===== config.mk =====
export PLATFORM = asap7
export DESIGN_NAME = i2c_slave_write_byte_flat
export DESIGN_NICKNAME = d
export VERILOG_FILES = /design/src/rtl/i2c_slave_write_byte_pkg.sv /design/src/rtl/i2c_slave_write_byte_if.sv /design/src/rtl/i2c_slave_write_byte_edge_detect.sv /design/src/rtl/i2c_slave_write_byte.sv /design/src/flat_wrapper.sv
export SDC_FILE = /design/constraint.sdc
export NUM_CORES = 1
export LEC_CHECK = 0
export ABC_AREA = 1
export BUFFER_PORTS_ARGS = -buffer_cell BUFx4_ASAP7_75t_R
export CORE_MARGIN = 3
export CORE_UTILIZATION = 61
export CORNER = BC
export CTS_CLUSTER_SIZE = 16
export DETAILED_ROUTE_END_ITERATION = 6
export GPL_TIMING_DRIVEN = 0
export PLACE_DENSITY = 0.83
export REMOVE_ABC_BUFFERS = 1
export SYNTH_ARGS = -nofsm -noshare
export SYNTH_HDL_FRONTEND = slang
export SYNTH_SLANG_ARGS = --single-unit

===== constraint.sdc =====
# times in ps, capacitances in fF
create_clock -name clk -period 625 [get_ports clk]
set_clock_uncertainty 20 [all_clocks]
set_input_delay 62.5 -clock clk [delete_from_list [all_inputs] [get_ports clk]]
set_output_delay 62.5 -clock clk [all_outputs]
set_load 1 [all_outputs]

===== src/rtl/i2c_slave_write_byte_pkg.sv =====
`default_nettype none
// ============================================================================
//  Module   : i2c_slave_write_byte_pkg
//  Purpose  : Shared types and defaults for the I2C slave byte transmitter
//  Revision : 1.0  initial release
// ============================================================================
package i2c_slave_write_byte_pkg;

    // Default number of clk cycles SDA is held after an SCL falling edge
    localparam int unsigned c_DEFAULT_SDA_HOLD_CYCLES = 4;

    // Byte transmitter states
    typedef enum logic [2:0] {
        ST_IDLE      = 3'd0,
        ST_WAIT_LOW  = 3'd1,
        ST_HOLD      = 3'd2,
        ST_WAIT_RISE = 3'd3,
        ST_HIGH      = 3'd4,
        ST_ACK_HOLD  = 3'd5,
        ST_ACK_RISE  = 3'd6,
        ST_ACK_HIGH  = 3'd7
    } wr_state_t;

endpackage
`default_nettype wire


===== src/rtl/i2c_slave_write_byte_if.sv =====
`default_nettype none
// ============================================================================
//  Module   : i2c_slave_write_byte_if
//  Purpose  : Control handshake and pad signals of the slave byte transmitter
//  Revision : 1.0  initial release
// ============================================================================
interface i2c_slave_write_byte_if;
    logic       byte_write_en;
    logic [7:0] byte_write_i;
    logic       byte_write_busy;
    logic       byte_write_ack_o;
    logic       byte_write_finish;
    logic       byte_write_err;
    logic       scl_i;
    logic       sda_i;
    logic       sda_o;

    // Transaction FSM / pad side
    modport master (
        output byte_write_en, byte_write_i, scl_i, sda_i,
        input  byte_write_busy, byte_write_ack_o, byte_write_finish,
               byte_write_err, sda_o
    );

    // Byte transmitter side
    modport slave (
        input  byte_write_en, byte_write_i, scl_i, sda_i,
        output byte_write_busy, byte_write_ack_o, byte_write_finish,
               byte_write_err, sda_o
    );
endinterface
`default_nettype wire


===== src/rtl/i2c_slave_write_byte_edge_detect.sv =====
`default_nettype none
// ============================================================================
//  Module   : i2c_slave_write_byte_edge_detect
//  Purpose  : SCL rise/fall and SDA change detection from last-value registers
//  Revision : 1.0  initial release
// ============================================================================
module i2c_slave_write_byte_edge_detect (
    input  wire logic clk,
    input  wire logic rst,
    input  wire logic i_scl,
    input  wire logic i_sda,
    output logic      o_scl_fall,
    output logic      o_scl_rise,
    output logic      o_sda_chg
);
    logic r_scl_last;
    logic r_sda_last;

    // Track previous SCL/SDA levels; idle bus level is high
    always_ff @(posedge clk) begin
        if (rst) begin
            r_scl_last <= 1'b1;
            r_sda_last <= 1'b1;
        end else begin
            r_scl_last <= i_scl;
            r_sda_last <= i_sda;
        end
    end

    assign o_scl_fall = r_scl_last & ~i_scl;
    assign o_scl_rise = ~r_scl_last & i_scl;
    assign o_sda_chg  = r_sda_last ^ i_sda;
endmodule
`default_nettype wire


===== src/rtl/i2c_slave_write_byte.sv =====
`default_nettype none
// ============================================================================
//  Module   : i2c_slave_write_byte
//  Purpose  : Slave-side I2C byte transmitter, MSB first, samples master ACK
//  Revision : 1.0  initial release
// ============================================================================
module i2c_slave_write_byte
    import i2c_slave_write_byte_pkg::*;
#(
    parameter int unsigned SDA_HOLD_CYCLES = c_DEFAULT_SDA_HOLD_CYCLES
) (
    input wire logic              clk,
    input wire logic              rst,
    i2c_slave_write_byte_if.slave bus
);
    localparam int unsigned HW = $clog2(SDA_HOLD_CYCLES + 1);
    localparam logic [HW-1:0] c_HOLD_LAST = HW'(SDA_HOLD_CYCLES - 1);

    wr_state_t   r_state;
    logic [7:0]  r_shift;
    logic [2:0]  r_bit_cnt;
    logic [HW-1:0] r_hold_cnt;
    logic        r_sda_o;
    logic        r_busy;
    logic        r_ack;
    logic        r_finish;
    logic        r_err;

    logic w_scl_fall;
    logic w_scl_rise;
    logic w_sda_chg;

    i2c_slave_write_byte_edge_detect u_edge (
        .clk        (clk),
        .rst        (rst),
        .i_scl      (bus.scl_i),
        .i_sda      (bus.sda_i),
        .o_scl_fall (w_scl_fall),
        .o_scl_rise (w_scl_rise),
        .o_sda_chg  (w_sda_chg)
    );

    // Transmit FSM: all outputs registered; dropping enable aborts silently
    always_ff @(posedge clk) begin
        if (rst) begin
            r_state    <= ST_IDLE;
            r_shift    <= 8'h00;
            r_bit_cnt  <= 3'd0;
            r_hold_cnt <= '0;
            r_sda_o    <= 1'b1;
            r_busy     <= 1'b0;
            r_ack      <= 1'b0;
            r_finish   <= 1'b0;
            r_err      <= 1'b0;
        end else begin
            r_finish <= 1'b0;
            r_err    <= 1'b0;
            if (r_state != ST_IDLE && !bus.byte_write_en) begin
                // Abort takes priority over any SCL event in the same cycle
                r_state <= ST_IDLE;
                r_sda_o <= 1'b1;
                r_busy  <= 1'b0;
            end else begin
                case (r_state)
                    ST_IDLE: begin
                        r_sda_o <= 1'b1;
                        if (bus.byte_write_en) begin
                            r_shift    <= bus.byte_write_i;
                            r_bit_cnt  <= 3'd7;
                            r_hold_cnt <= '0;
                            r_busy     <= 1'b1;
                            r_state    <= bus.scl_i ? ST_WAIT_LOW : ST_HOLD;
                        end
                    end
                    ST_WAIT_LOW: begin
                        if (w_scl_fall) begin
                            r_hold_cnt <= '0;
                            r_state    <= ST_HOLD;
                        end
                    end
                    ST_HOLD: begin
                        if (w_scl_rise) begin
                            // Master clocked before the hold time elapsed
                            r_sda_o <= r_shift[7];
                            r_err   <= 1'b1;
                            r_busy  <= 1'b0;
                            r_state <= ST_IDLE;
                        end else if (r_hold_cnt == c_HOLD_LAST) begin
                            r_sda_o <= r_shift[7];
                            r_state <= ST_WAIT_RISE;
                        end else begin
                            r_hold_cnt <= r_hold_cnt + HW'(1);
                        end
                    end
                    ST_WAIT_RISE: begin
                        if (w_scl_rise)
                            r_state <= ST_HIGH;
                    end
                    ST_HIGH: begin
                        if (w_scl_fall) begin
                            r_hold_cnt <= '0;
                            if (r_bit_cnt == 3'd0) begin
                                r_state <= ST_ACK_HOLD;
                            end else begin
                                r_bit_cnt <= r_bit_cnt - 3'd1;
                                r_shift   <= {r_shift[6:0], 1'b0};
                                r_state   <= ST_HOLD;
                            end
                        end else if ((r_sda_o && !bus.sda_i) || w_sda_chg) begin
                            // Lost arbitration or START/STOP inside the byte
                            r_err   <= 1'b1;
                            r_sda_o <= 1'b1;
                            r_busy  <= 1'b0;
                            r_state <= ST_IDLE;
                        end
                    end
                    ST_ACK_HOLD: begin
                        if (r_hold_cnt == c_HOLD_LAST) begin
                            r_sda_o <= 1'b1;
                            r_state <= ST_ACK_RISE;
                        end else begin
                            r_hold_cnt <= r_hold_cnt + HW'(1);
                        end
                    end
                    ST_ACK_RISE: begin
                        if (w_scl_rise) begin
                            r_ack   <= ~bus.sda_i;
                            r_state <= ST_ACK_HIGH;
                        end
                    end
                    ST_ACK_HIGH: begin
                        if (w_scl_fall) begin
                            r_finish <= 1'b1;
                            r_busy   <= 1'b0;
                            r_state  <= ST_IDLE;
                        end else if (w_sda_chg) begin
                            r_err   <= 1'b1;
                            r_sda_o <= 1'b1;
                            r_busy  <= 1'b0;
                            r_state <= ST_IDLE;
                        end
                    end
                    default: begin
                        r_sda_o <= 1'b1;
                        r_busy  <= 1'b0;
                        r_state <= ST_IDLE;
                    end
                endcase
            end
        end
    end

    assign bus.sda_o             = r_sda_o;
    assign bus.byte_write_busy   = r_busy;
    assign bus.byte_write_ack_o  = r_ack;
    assign bus.byte_write_finish = r_finish;
    assign bus.byte_write_err    = r_err;
endmodule
`default_nettype wire


===== src/flat_wrapper.sv =====
// flat-port wrapper written by rule: the top's interface ports become plain ports
module i2c_slave_write_byte_flat import i2c_slave_write_byte_pkg::*;
#(
    parameter int unsigned SDA_HOLD_CYCLES = c_DEFAULT_SDA_HOLD_CYCLES
)
  (clk, rst, bus_byte_write_en, bus_byte_write_i, bus_scl_i, bus_sda_i, bus_byte_write_busy, bus_byte_write_ack_o, bus_byte_write_finish, bus_byte_write_err, bus_sda_o);
  i2c_slave_write_byte_if bus_i ();
  input wire logic clk;
  input wire logic rst;
  input wire logic [$bits(bus_i.byte_write_en)-1:0] bus_byte_write_en;
  input wire logic [$bits(bus_i.byte_write_i)-1:0] bus_byte_write_i;
  input wire logic [$bits(bus_i.scl_i)-1:0] bus_scl_i;
  input wire logic [$bits(bus_i.sda_i)-1:0] bus_sda_i;
  output wire logic [$bits(bus_i.byte_write_busy)-1:0] bus_byte_write_busy;
  output wire logic [$bits(bus_i.byte_write_ack_o)-1:0] bus_byte_write_ack_o;
  output wire logic [$bits(bus_i.byte_write_finish)-1:0] bus_byte_write_finish;
  output wire logic [$bits(bus_i.byte_write_err)-1:0] bus_byte_write_err;
  output wire logic [$bits(bus_i.sda_o)-1:0] bus_sda_o;
  assign bus_i.byte_write_en = bus_byte_write_en;
  assign bus_i.byte_write_i = bus_byte_write_i;
  assign bus_i.scl_i = bus_scl_i;
  assign bus_i.sda_i = bus_sda_i;
  assign bus_byte_write_busy = bus_i.byte_write_busy;
  assign bus_byte_write_ack_o = bus_i.byte_write_ack_o;
  assign bus_byte_write_finish = bus_i.byte_write_finish;
  assign bus_byte_write_err = bus_i.byte_write_err;
  assign bus_sda_o = bus_i.sda_o;
  i2c_slave_write_byte #(.SDA_HOLD_CYCLES(SDA_HOLD_CYCLES)) u_core (.clk(clk), .rst(rst), .bus(bus_i));
endmodule

Word-level counts from Yosys, hierarchy flattened --
Index checks and enable logic that the tools add are counted.
Storage, ports and cells: input bits 13, register bits after elaboration 24, logic and storage cells 116
Cells by class: eq/ne operators 25, mux-type cells 49, reductions and logical operators 21, bitwise gates (word level) 8, add/sub/neg operators 2
Operator list (count):
- 2-to-1 mux 3 bit | 19
- 2-to-1 mux 8 bit | 3
- case mux 3 bit (8 select lines) | 1
- inequality test 2 bit (second input constant) | 10
- 2-to-1 mux 1 bit | 19
- case mux 8 bit (2 select lines) | 1
- equality test 3 bit (second input constant) | 4
- case mux 3 bit (4 select lines) | 1
- AND reduction 5 bit | 2
- equality test 3 x 2 -> 1 bit (second input constant) | 3
- inequality test 3 x 2 -> 1 bit (second input constant) | 3
- inequality test 2 x 1 -> 1 bit (second input constant) | 4
- AND reduction 8 bit | 1
- nonzero test 4 bit | 2
- AND reduction 7 bit | 1
- logical NOT 3 bit | 2
- case mux 3 bit (2 select lines) | 1
- AND reduction 6 bit | 1
- NOT 1 bit | 5
- case mux 1 bit (5 select lines) | 1
- nonzero test 5 bit | 1
- case mux 1 bit (4 select lines) | 1
- OR reduction 2 bit | 2
- adder 3 x 1 -> 3 bit (second input constant) | 1
- 13 further kinds | 16

Logic depth before layout (Yosys ltp) --
Gate-level depths: netlist of run 1.
depth after elaboration 6, gate-level depth with buffers 9

Hierarchy --
Synthesis of run 1 repeated with hierarchy kept, for this count alone.
Unflattened totals: cell total of the unflattened synthesis 201, area total of the unflattened synthesis 25.282 um^2
By module, submodules not included:
- i2c_slave_write_byte | times used 1, area an instance 24.086 um^2, sequential area each 6.415 um^2, cells each 194
- i2c_slave_write_byte_edge_detect | times used 1, area an instance 1.196 um^2, sequential area each 0.583 um^2, cells each 7

Worst setup path before layout of run 1 --
No wires, ideal clock.
path type input to register, start input bus_scl_i, end register u_core.r_shift[1], slack 395.6 ps, stages 9, setup time 15.1 ps, data required time 589.9 ps, data arrival time 194.3 ps, cells stage by stage BUFx6f > NOR2x1 > INVx2 > NAND2x2 > NAND2x2 > NOR2x2 > BUFx6f > AO21x1 > AOI21x1
Between the ends: word-level cells in the longest chain between the ends 4
Ends and longest elaborated chain:
- start, declared | line flat_wrapper.sv:12 | input wire logic [$bits(bus_i.scl_i)-1:0] bus_scl_i;
- NOT 1 bit | line i2c_slave_write_byte_edge_detect.sv:30 | assign o_scl_fall = r_scl_last & ~i_scl;
- AND 1 bit | line i2c_slave_write_byte_edge_detect.sv:30
- inequality test 2 bit (no line)
- AND reduction 5 bit (no line)
- end signal, assigned | line i2c_slave_write_byte.sv:68 | r_shift <= bus.byte_write_i;
- end signal, assigned | line i2c_slave_write_byte.sv:106 | r_shift <= {r_shift[6:0], 1'b0};
- end, declared | line i2c_slave_write_byte.sv:20 | logic [7:0] r_shift;
Every way passes these cells. A chain may end at the register's enable or synchronous reset.

Worst setup path after layout of run 1 --
start register u_core.r_state[1], end register u_core.r_bit_cnt[2]
Between the ends: word-level cells in the longest chain between the ends 4, elaborated cells on any way between the ends 11, classes of those cells eq/ne: 4; mux: 1; bitwise: 1; reduce/logical: 5
Ends and longest elaborated chain:
- start, declared | line i2c_slave_write_byte.sv:19 | wr_state_t r_state;
- start signal, assigned | line i2c_slave_write_byte.sv:72 | r_state <= bus.scl_i ? ST_WAIT_LOW : ST_HOLD;
- branches (longest 4 deep; another with AND reduction 5 bit)
- end signal, assigned | line i2c_slave_write_byte.sv:105 | r_bit_cnt <= r_bit_cnt - 3'd1;
- end, declared | line i2c_slave_write_byte.sv:21 | logic [2:0] r_bit_cnt;
Several ways; the timed one is not identified.

==> results of run 1 <==
==> registers in the layout (all words and copies together), names as in the netlist <==
| signal | cells |
|---|---|
| u_core.u_edge.r_sda_last | 1 |
| u_core.r_state | 3 |
| u_core.bus.byte_write_ack_o | 1 |
| u_core.r_bit_cnt | 3 |
| u_core.bus.byte_write_busy | 1 |
| u_core.bus.byte_write_err | 1 |
| u_core.r_shift | 8 |
| u_core.r_hold_cnt | 3 |
| u_core.u_edge.r_scl_last | 1 |
| u_core.bus.sda_o | 1 |
| u_core.bus.byte_write_finish | 1 |
==> Yosys cell counts <==
cell,count
NAND2x2,3
NOR3x1,5
AND2x2,4
XOR2x2,2
INVx4,1
AO32x1,1
DFFHQNx1,24
INVx1,19
BUFx3,1
OA21x2,12
AND3x4,1
OR4x1,1
NAND3x1,10
BUFx6f,5
NAND2x1,34
OAI21x1,13
OR2x2,6
INVx3,1
OA211x2,1
AOI21x1,18
AND3x1,2
INVx2,2
XNOR2x2,3
NOR2x2,3
BUFx2,1
NOR2x1,29
AO21x1,12
==> power by group through the flow <==
stage	combinational [mW]	clock [mW]	sequential, mW
after floorplan	0.128	0	0.104
after global placement	0.143	0	0.106
after detailed placement	0.145	0	0.107
after CTS	0.145	0.0240	0.104
after global routing	0.152	0.0254	0.106
final	0.145	0.0236	0.104
==> logic make-up (layout without fill, tap and decap cells) <==
family | Yosys count | count (layout) | share of synthesized area, %
flip-flops | 24 | 24 | 26.85
XOR/XNOR | 5 | 5 | 3.076
AND/OR/NAND/NOR | 98 | 98 | 38.93
AO/OA/AOI/OAI | 57 | 57 | 23.49
buffers and inverters | 30 | 43 | 7.662
==> per-layer routing <==
layer	share of wire [%]	vias to the layer above	GRT usage [%]
M1	-	718	-
M2	33	895	6.769
M3	52	70	7.966
M4	9.7	17	1.709
M5	5.3	0	1.528
M6	0	0	0
M7	0	-	0
==> layout by cell type (no fill, tap or decap), drive strengths merged <==
cell and count:
BUF 20, XOR2 2, NOR2 32, AO32 1, DFFHQN 24, OA211 1
OAI21 13, NAND2 37, NAND3 10, OA21 12, OR4 1, AO21 12
AOI21 18, AND2 4, AND3 3, NOR3 5, OR2 6, INV 23
XNOR2 3
==> final timing paths <==
kind,slack (ps),cells past startpoint,end,startpoint
worst max-delay path,345,8,u_core.r_bit_cnt[2],u_core.r_state[1]
worst min-delay path,17,1,u_core.r_shift[5],u_core.r_shift[5]
worst min register to register,17,1,u_core.r_shift[5],u_core.r_shift[5]
worst max register to register,345,8,u_core.r_bit_cnt[2],u_core.r_state[1]
==> stage by stage <==
| stage | util (%) | setup slack [ps] |
|---|---|---|
| 2_1_floorplan | - | 369.4 |
| 3_3_place_gp | 70.22 | 348.6 |
| 3_5_place_dp | 70.22 | 346.2 |
| 4_1_cts | 70.76 | 347.4 |
| 5_1_grt | 70.76 | 337.5 |
| 6_report | 70.76 | 345.0 |
==> cell type report <==
| type | count | area [µm²] | area share (%) |
|---|---|---|---|
| clock buffer | 3 | 0.2187 | 0.7681 |
| inverter | 23 | 1.108 | 3.891 |
| multi-input combinational | 160 | 17.07 | 59.96 |
| sequential | 24 | 6.998 | 24.58 |
| tap | 46 | 1.341 | 4.711 |
| timing repair buffer | 17 | 1.735 | 6.093 |
==> worst max-delay path, delay by kind of cell (launching register included) <==
family,cells,cell delay (ps)
AOI/OAI and AO/OA,1,25
and+or+nand+nor,6,124
DFF,1,76
buffers and inverters,1,20
==> impl_metrics.env, run 1 <==
export IMPL_status="complete, no violations"
export IMPL_p_sw_mw=0.1252
export IMPL_post_cts_resized=0
export IMPL_io_pins=18
export IMPL_criticalPathCategory="flop to flop"
export IMPL_post_route_min_period_ps=280.0
export IMPL_placed_area_um2=28.26
export IMPL_clock_path_buffers=2
export IMPL_viasPerCell=6.227
export IMPL_drc_errors=0
export IMPL_hold_ws_ps=16.62
export IMPL_fill_cells=207
export IMPL_grt_pass1_vias=1721
export IMPL_hp_class="flop to flop"
export IMPL_switching_share_pct=45.86
export IMPL_hold_buffers=0
export IMPL_coreArea_um2=40.24
export IMPL_slowest_stage="DFFHQNx1"
export IMPL_timing_hold_violations_final=0
export IMPL_cts_tree="built"
export IMPL_fp_dieH_um=12.54
export IMPL_slew_headroom_pct=69.05
export IMPL_wl_m4_um=44
export IMPL_syn2layout_area_growth_pct=9.228
export IMPL_cts_root_buf="BUFx2"
export IMPL_diodes=0
export IMPL_synth_seq_cells=24
export IMPL_path_clk_slew_ps=28
export IMPL_p_seq_share_pct=38.2
export IMPL_irDropWorstVdd_uv=2662
export IMPL_crit_arrival_ps=289
export IMPL_m3_length_um=234
export IMPL_syn_inst=214
export IMPL_yosys_warnings=1
export IMPL_dr_pass1_iters=2
export IMPL_rsz0062_at_grt="false"
export IMPL_routedWlPerCell_um=1.659
export IMPL_drtIter0Drc=30
export IMPL_rows=23
export IMPL_design_area_um2=28.47
export IMPL_path_max_fanout=14
export IMPL_power_density_mw_per_mm2=9584
export IMPL_cp_required_ps=634
export IMPL_start_util_pct=64.78
export IMPL_grt_pass1_wl_um=759
export IMPL_end_kind="flop"
export IMPL_fin_crit_sh_pct=44.80
export IMPL_hpwl_um=385
export IMPL_crit_chain="NAND2x2, NOR2x2, NAND2x2, NAND2x2, NOR2x2, INVx3, AO21x1, NOR2x2"
export IMPL_crit_path_max_incr_delay_ps=76
export IMPL_worst_pin_slew_ps=99.02
export IMPL_ant_nets=0
export IMPL_clock_latency_ps=36
export IMPL_syn_avg_cell_area_um2=0.1218
export IMPL_grt_use_total_pct=3.711
export IMPL_p_clk_share_pct=8.6
export IMPL_nets=242
export IMPL_pwr_share_comb_pct=53.1
export IMPL_synth_area_leader_cell="DFFHQNx1"
export IMPL_p_int_mw=0.1477
export IMPL_chipWidth_um=12.54
export IMPL_dp_cells=270
export IMPL_drive_gt1_share_pct=25.99
export IMPL_totalPowerFinal_mw=0.2729
export IMPL_io_buffers=17
export IMPL_gr_total_overflow=0
export IMPL_setup_tns_ps=0
export IMPL_gp_congestion=0.4796
export IMPL_grt_max_degree=20
export IMPL_syn_area_um2=26.07
export IMPL_clock_sinks=24
export IMPL_fin_cells=273
export IMPL_vias=1700
export IMPL_wl_m2_um=150
export IMPL_synth_cell_types=27
export IMPL_crit_path_start_kind="flop"
export IMPL_ys_seq_area_share_pct=26.85
export IMPL_cts_buffers=3
export IMPL_drv_slew=0
export IMPL_report_final_setup_viol=0
export IMPL_htreeDepth=1
export IMPL_wirelength_um=453
export IMPL_cts_setup_buffers=0
export IMPL_yosysTopAreaCellShare_pct=26.85
export IMPL_max_freq_mhz=3571
export IMPL_fp_dieArea_um2=157.2
export IMPL_leakage_nw=17.18
export IMPL_maxCapViolCount=0
export IMPL_netlist_top_cells_area="DFFHQNx1 27%, NAND2x1 11%, NOR2x1 9.7%"
No activity file was read; power rests on OpenSTA's default activity.
==> inputs of run 2 (changes only) <==
Settings changed: ABC_AREA 1 to 0, CORE_UTILIZATION 61 to 53, PLACE_DENSITY 0.83 to 0.77.
Clock period 625 ps to 230 ps, I/O delays scaled along.
==> impl_metrics.env, run 2 <==
export IMPL_gp_congestion=0.4865
export IMPL_wl_m4_um=50
export IMPL_ff2ff_path_depth=6
export IMPL_max_freq_mhz=4436
export IMPL_crit_path_max_incr_delay_ps=56
export IMPL_power_density_mw_per_mm2=26170
export IMPL_switching_share_pct=37.15
export IMPL_chipWidth_um=12.48
export IMPL_cts_root_buf="BUFx2"
export IMPL_drv_slew=0
export IMPL_hpwl_um=318.6
export IMPL_report_final_setup_viol=0
export IMPL_syn2layout_area_growth_pct=18.10
export IMPL_syn_inst=186
export IMPL_io_pins=18
export IMPL_slew_headroom_pct=76.38
export IMPL_maxCapViolCount=0
export IMPL_fin_ws_ps=4.593
export IMPL_design_area_um2=26.26
export IMPL_fill_cells=205
export IMPL_crit_path_start_kind="flop"
export IMPL_clock_latency_ps=37
export IMPL_clock_sinks=24
export IMPL_coreArea_um2=39.91
export IMPL_p_clk_share_pct=9.5
export IMPL_fin_crit_sh_pct=98.00
export IMPL_path_max_fanout=6
export IMPL_drive_gt1_share_pct=43.66
export IMPL_grt_pass1_wl_um=746
export IMPL_synthFlopType="DFFHQNx1"
export IMPL_whs_path_depth=4
export IMPL_cp_required_ps=250
export IMPL_drtIter0Drc=31
export IMPL_post_route_util_pct=65.80
export IMPL_final_cell_mix="21 x DFFHQNx1, 17 x INVx1, 17 x AO21x1, 17 x OA211x2, 17 x BUFx4"
export IMPL_syn_avg_cell_area_um2=0.1195
export IMPL_post_route_min_period_ps=225.4
export IMPL_fin_cells=259
export IMPL_crit_arrival_ps=245
export IMPL_synth_common_cells="24 x DFFHQNx1, 17 x AO21x1, 17 x INVx1, 17 x OA211x2"
export IMPL_cts_tree="built"
export IMPL_drc_errors=0
export IMPL_fp_dieH_um=12.48
export IMPL_synth_most_common_cell="DFFHQNx1"
export IMPL_synth_seq_cells=24
export IMPL_dr_pass1_iters=2
export IMPL_final_common_cell="DFFHQNx1"
export IMPL_slowest_stage="DFFHQNx2"
export IMPL_seqCellArea_um2=7.042
export IMPL_ys_seq_area_share_pct=31.48
export IMPL_worst_pin_slew_ps=75.58
export IMPL_dp_cells=237
export IMPL_routedWlPerCell_um=1.788
export IMPL_hp_class="primary input to flop"
export IMPL_status="complete, no violations"
export IMPL_end_kind="flop"
export IMPL_syn_area_um2=22.24
export IMPL_vias=1752
export IMPL_yosys_warnings=1
export IMPL_io_buffers=17
export IMPL_path_clk_slew_ps=29
export IMPL_synth_cell_types=27
export IMPL_pwr_share_comb_pct=54.4
export IMPL_htreeDepth=1
export IMPL_cts_buffers=3
export IMPL_wl_m2_um=165
export IMPL_synth_area_leader_cell="DFFHQNx1"
export IMPL_criticalPathCategory="flop to flop"
export IMPL_start_util_pct=55.72
export IMPL_p_seq_share_pct=36.0
export IMPL_m3_length_um=219
export IMPL_largest_reg_flops=8
export IMPL_netlist_top_cells_area="DFFHQNx1 31%, OA211x2 8.9%, OA21x2 7.3%"
export IMPL_grt_max_degree=23
export IMPL_diodes=0
export IMPL_wirelength_um=463
export IMPL_p_sw_mw=0.2553
export IMPL_gr_total_overflow=0
export IMPL_pre_cts_ws_ps=-46.88
export IMPL_placed_area_um2=24.19
export IMPL_leakage_nw=17.31
export IMPL_timing_hold_violations_final=0
export IMPL_irDropWorstVdd_uv=6821
export IMPL_reg2reg_slack_ps=5
export IMPL_largest_register="u_core.r_shift"
export IMPL_setup_tns_ps=0
export IMPL_viasPerCell=6.764
export IMPL_p_int_mw=0.4319
export IMPL_grt_pass1_vias=1628
export IMPL_fp_dieArea_um2=155.7
export IMPL_rsz0062_at_grt="false"
export IMPL_rows=23
export IMPL_ant_nets=0
export IMPL_clock_path_buffers=2
export IMPL_async_reset_ff_share_pct=0
export IMPL_crit_chain="OR3x1, OA33x2, OA21x2, OA211x2, OA211x2, OA21x2"
export IMPL_grt_use_total_pct=3.647
export IMPL_totalPowerFinal_mw=0.6872
export IMPL_hold_ws_ps=1.116
export IMPL_nets=228
export IMPL_multiInputGateArea_um2=13.43
export IMPL_yosysTopAreaCellShare_pct=31.48
run 2: cell types whose count changed in the layout (fill, tap and decap cells not counted), sizes merged, moves of 5 or more:
cell and delta:
AND3 +5, AOI21 -14, OA211 +16, AO21 +5, NAND3 -10, BUF +19, OR3 +7, NOR2 -15
OAI21 -11, AND4 +6, NAND2 -22, INV -6
run 2: timing repair:
item,in CTS,in global routing
hold buffers,6,2
gates cloned,0,0
pin swaps,0,1
setup buffers,11,0
setup endpoints to repair,20,1
endpoints found under the hold margin,6,2
resized for setup,4,0
run 2: area by class of cell:
type	instances	area share, %
multi-input combinational	133	51.14
sequential	24	26.82
timing repair buffer	36	13.27
tap	46	5.108
inverter	17	2.832
clock buffer	3	0.8329
run 2: cells by family after synthesis:
| logic type | share of synthesized area [%] |
|---|---|
| xor+xnor | 2.164 |
| simple gates | 27.93 |
| buf+inv | 8.393 |
| flops | 31.48 |
| compound gates | 30.03 |
run 2: power by group through the flow:
stage	Combinational, mW	Sequential (mW)	Clock, mW
after floorplan	0.266	0.270	0
after global placement	0.301	0.276	0
after detailed placement	0.305	0.277	0
after CTS	0.369	0.247	0.0667
after global routing	0.388	0.250	0.0719
final	0.374	0.248	0.0655
run 2: worst max-delay path, delay by kind of cell (launching register included):
family	cells	cell delay, ps
compound gates	5	125
simple gates	1	27
flops	1	56
run 2: metal layers:
layer / up-vias / track usage [%] / part of all wire [%]
M5: 0 / 1.324 / 5.8
M6: 0 / 0 / 0
M2: 907 / 7.389 / 36
M7: - / 0 / 0
M4: 18 / 1.639 / 11
M3: 122 / 7.326 / 47
M1: 705 / - / -
run 2: path summary, 6_finish.rpt:
kind                   startpoint                    to
min                           rst  u_core.r_hold_cnt[2]
max reg2reg     u_core.r_state[1]     u_core.r_state[2]
min reg2reg  u_core.r_hold_cnt[2]  u_core.r_hold_cnt[2]
max             u_core.r_state[1]     u_core.r_state[2]
==> inputs of run 3 (changes only) <==
Settings changed: CORE_UTILIZATION 53 to 40, PLACE_DENSITY 0.77 to default.
==> impl_metrics.env, run 3 (same netlist as run 2, synthesis figures left out) <==
export IMPL_status="finished with violations"
export IMPL_violations="negative hold slack"
export IMPL_clock_latency_ps=38
export IMPL_wl_m4_um=39
export IMPL_viasPerCell=6.500
export IMPL_p_seq_share_pct=33.9
export IMPL_clock_sinks=24
export IMPL_drc_errors=0
export IMPL_htreeDepth=1
export IMPL_largest_register="u_core.r_shift"
export IMPL_slew_headroom_pct=77.35
export IMPL_worst_pin_slew_ps=72.47
export IMPL_crit_end="u_core.r_state[0]"
export IMPL_wl_m2_um=174
export IMPL_hp_class="primary input to flop"
export IMPL_nets=234
export IMPL_p_clk_share_pct=10.1
export IMPL_fin_cells=272
export IMPL_hold_ws_ps=-0.6065
export IMPL_largest_reg_flops=8
export IMPL_p_sw_mw=0.2687
export IMPL_coreArea_um2=51.93
export IMPL_grt_use_total_pct=3.178
export IMPL_rsz0062_at_grt="false"
export IMPL_io_buffers=17
export IMPL_start_util_pct=42.81
export IMPL_final_cell_mix="21 x DFFHQNx1, 17 x INVx1, 17 x AO21x1, 17 x OA211x2, 17 x BUFx4"
export IMPL_ff2ff_path_depth=6
export IMPL_grt_pass1_wl_um=766
export IMPL_leakage_nw=17.80
export IMPL_power_density_mw_per_mm2=27090
export IMPL_hpwl_um=324.7
export IMPL_cts_buffers=3
export IMPL_drtIter0Drc=31
export IMPL_p_int_mw=0.4656
export IMPL_dr_pass1_iters=4
export IMPL_routedWlPerCell_um=1.743
export IMPL_post_route_min_period_ps=225.8
export IMPL_setup_tns_ps=0
export IMPL_gr_total_overflow=0
export IMPL_cts_tree="built"
export IMPL_crit_arrival_ps=245
export IMPL_cp_startpoint="u_core.r_state[1]"
export IMPL_vias=1768
export IMPL_timing_hold_violations_final=2
export IMPL_totalPowerFinal_mw=0.7343
export IMPL_drv_slew=0
export IMPL_pwr_share_comb_pct=56.0
export IMPL_gp_congestion=0.5130
export IMPL_final_common_cell="DFFHQNx1"
export IMPL_grt_max_degree=23
export IMPL_regToRegEndpoint="u_core.r_state[0]"
export IMPL_maxCapViolCount=0
export IMPL_report_final_setup_viol=0
export IMPL_reg2reg_slack_ps=4
export IMPL_chipWidth_um=13.46
export IMPL_max_freq_mhz=4428
export IMPL_clock_path_buffers=2
export IMPL_fin_crit_sh_pct=98.19
export IMPL_fp_dieH_um=13.46
export IMPL_drive_gt1_share_pct=45.45
export IMPL_criticalPathCategory="flop to flop"
export IMPL_cts_root_buf="BUFx2"
export IMPL_io_pins=18
export IMPL_crit_chain="OR3x1, OA33x2, OA21x2, OA211x2, OA211x2, OA21x2"
export IMPL_irDropWorstVdd_uv=4692
export IMPL_ant_nets=0
export IMPL_switching_share_pct=36.59
export IMPL_end_kind="flop"
export IMPL_m3_length_um=226
export IMPL_wirelength_um=474
export IMPL_cp_required_ps=249
export IMPL_slowest_stage="DFFHQNx2"
export IMPL_path_clk_slew_ps=33
export IMPL_path_max_fanout=7
export IMPL_fp_dieArea_um2=181.0
export IMPL_crit_path_max_incr_delay_ps=58
export IMPL_fill_cells=290
export IMPL_crit_path_start_kind="flop"
export IMPL_grt_pass1_vias=1689
export IMPL_diodes=0
export IMPL_syn2layout_area_growth_pct=21.90
export IMPL_rows=26
export IMPL_r2r_start="u_core.r_state[1]"
export IMPL_dp_cells=243
==> run 3: cell count changes in the layout (fill, tap and decap cells not counted) <==
cell    before  now
BUFx3        7   13
BUFx6f       3    4
BUFx2       11   10
INVx3        0    1
==> run 3: worst min-delay path by stage <==
stage	start	endpoint	slack [ps]	cells past startpoint
2_1_floorplan	rst	u_core.bus.byte_write_ack_o	-2	1
3_3_place_gp	u_core.r_hold_cnt[2]	u_core.r_hold_cnt[2]	16	1
3_5_place_dp	u_core.r_hold_cnt[2]	u_core.r_hold_cnt[2]	17	1
4_1_cts	rst	u_core.r_hold_cnt[2]	0.02	4
5_1_grt	bus_byte_write_i[3]	u_core.r_shift[3]	0.02	3
6_report	rst	u_core.r_hold_cnt[2]	-0.6	4
==> run 3: timing repair <==
item | 4_1_cts | 5_1_grt
hold endpoints to repair | 6 | 0
pin swaps | 0 | 2
gates resized for setup | 4 | 0
hold buffers | 7 | 0
setup buffers | 8 | 10
endpoints found under the setup margin | 20 | 5
==> run 3: final cells by class <==
type	count	area, µm²	area share, %
multi-input cells	133	13.43	49.54
flip-flops and latches	24	7.042	25.98
repair buffers	42	4.082	15.06
well taps	52	1.516	5.594
inverters	17	0.7436	2.743
clock buffers	3	0.2187	0.8069
clock inverters	1	0.07290	0.2690
==> run 3: routing by layer <==
metal,GRT usage (%),vias up,part of all wire [%]
M2,6.511,944,37
M1,-,718,-
M3,6.254,85,48
M6,0,0,0
M4,1.098,21,8.2
M7,0,-,0
M5,1.561,0,7.0
==> run 3: metrics by stage <==
step	util (%)	instance area [µm²]	setup slack, ps
floorplan	-	21.11	-30.35
global placement	46.91	24.36	-46.20
detailed placement	46.91	24.36	-46.53
CTS	50.39	26.17	1.003
global route	52.19	27.10	1.712
finish	52.19	27.10	4.153
==> run 3: power by group through the flow <==
| stage | clock, mW | combinational, mW | sequential (mW) |
|---|---|---|---|
| global placement | 0 | 0.302 | 0.277 |
| CTS | 0.0754 | 0.358 | 0.249 |
| floorplan | 0 | 0.266 | 0.270 |
| global route | 0.0791 | 0.428 | 0.251 |
| detailed placement | 0 | 0.306 | 0.278 |
| finish | 0.0739 | 0.411 | 0.249 |
==> run 3: critical path: cells and delay by family (launching register included) <==
kind,cells,cell delay (ps)
AND/OR/NAND/NOR,1,27
flip-flops,1,58
AO/OA/AOI/OAI,5,120
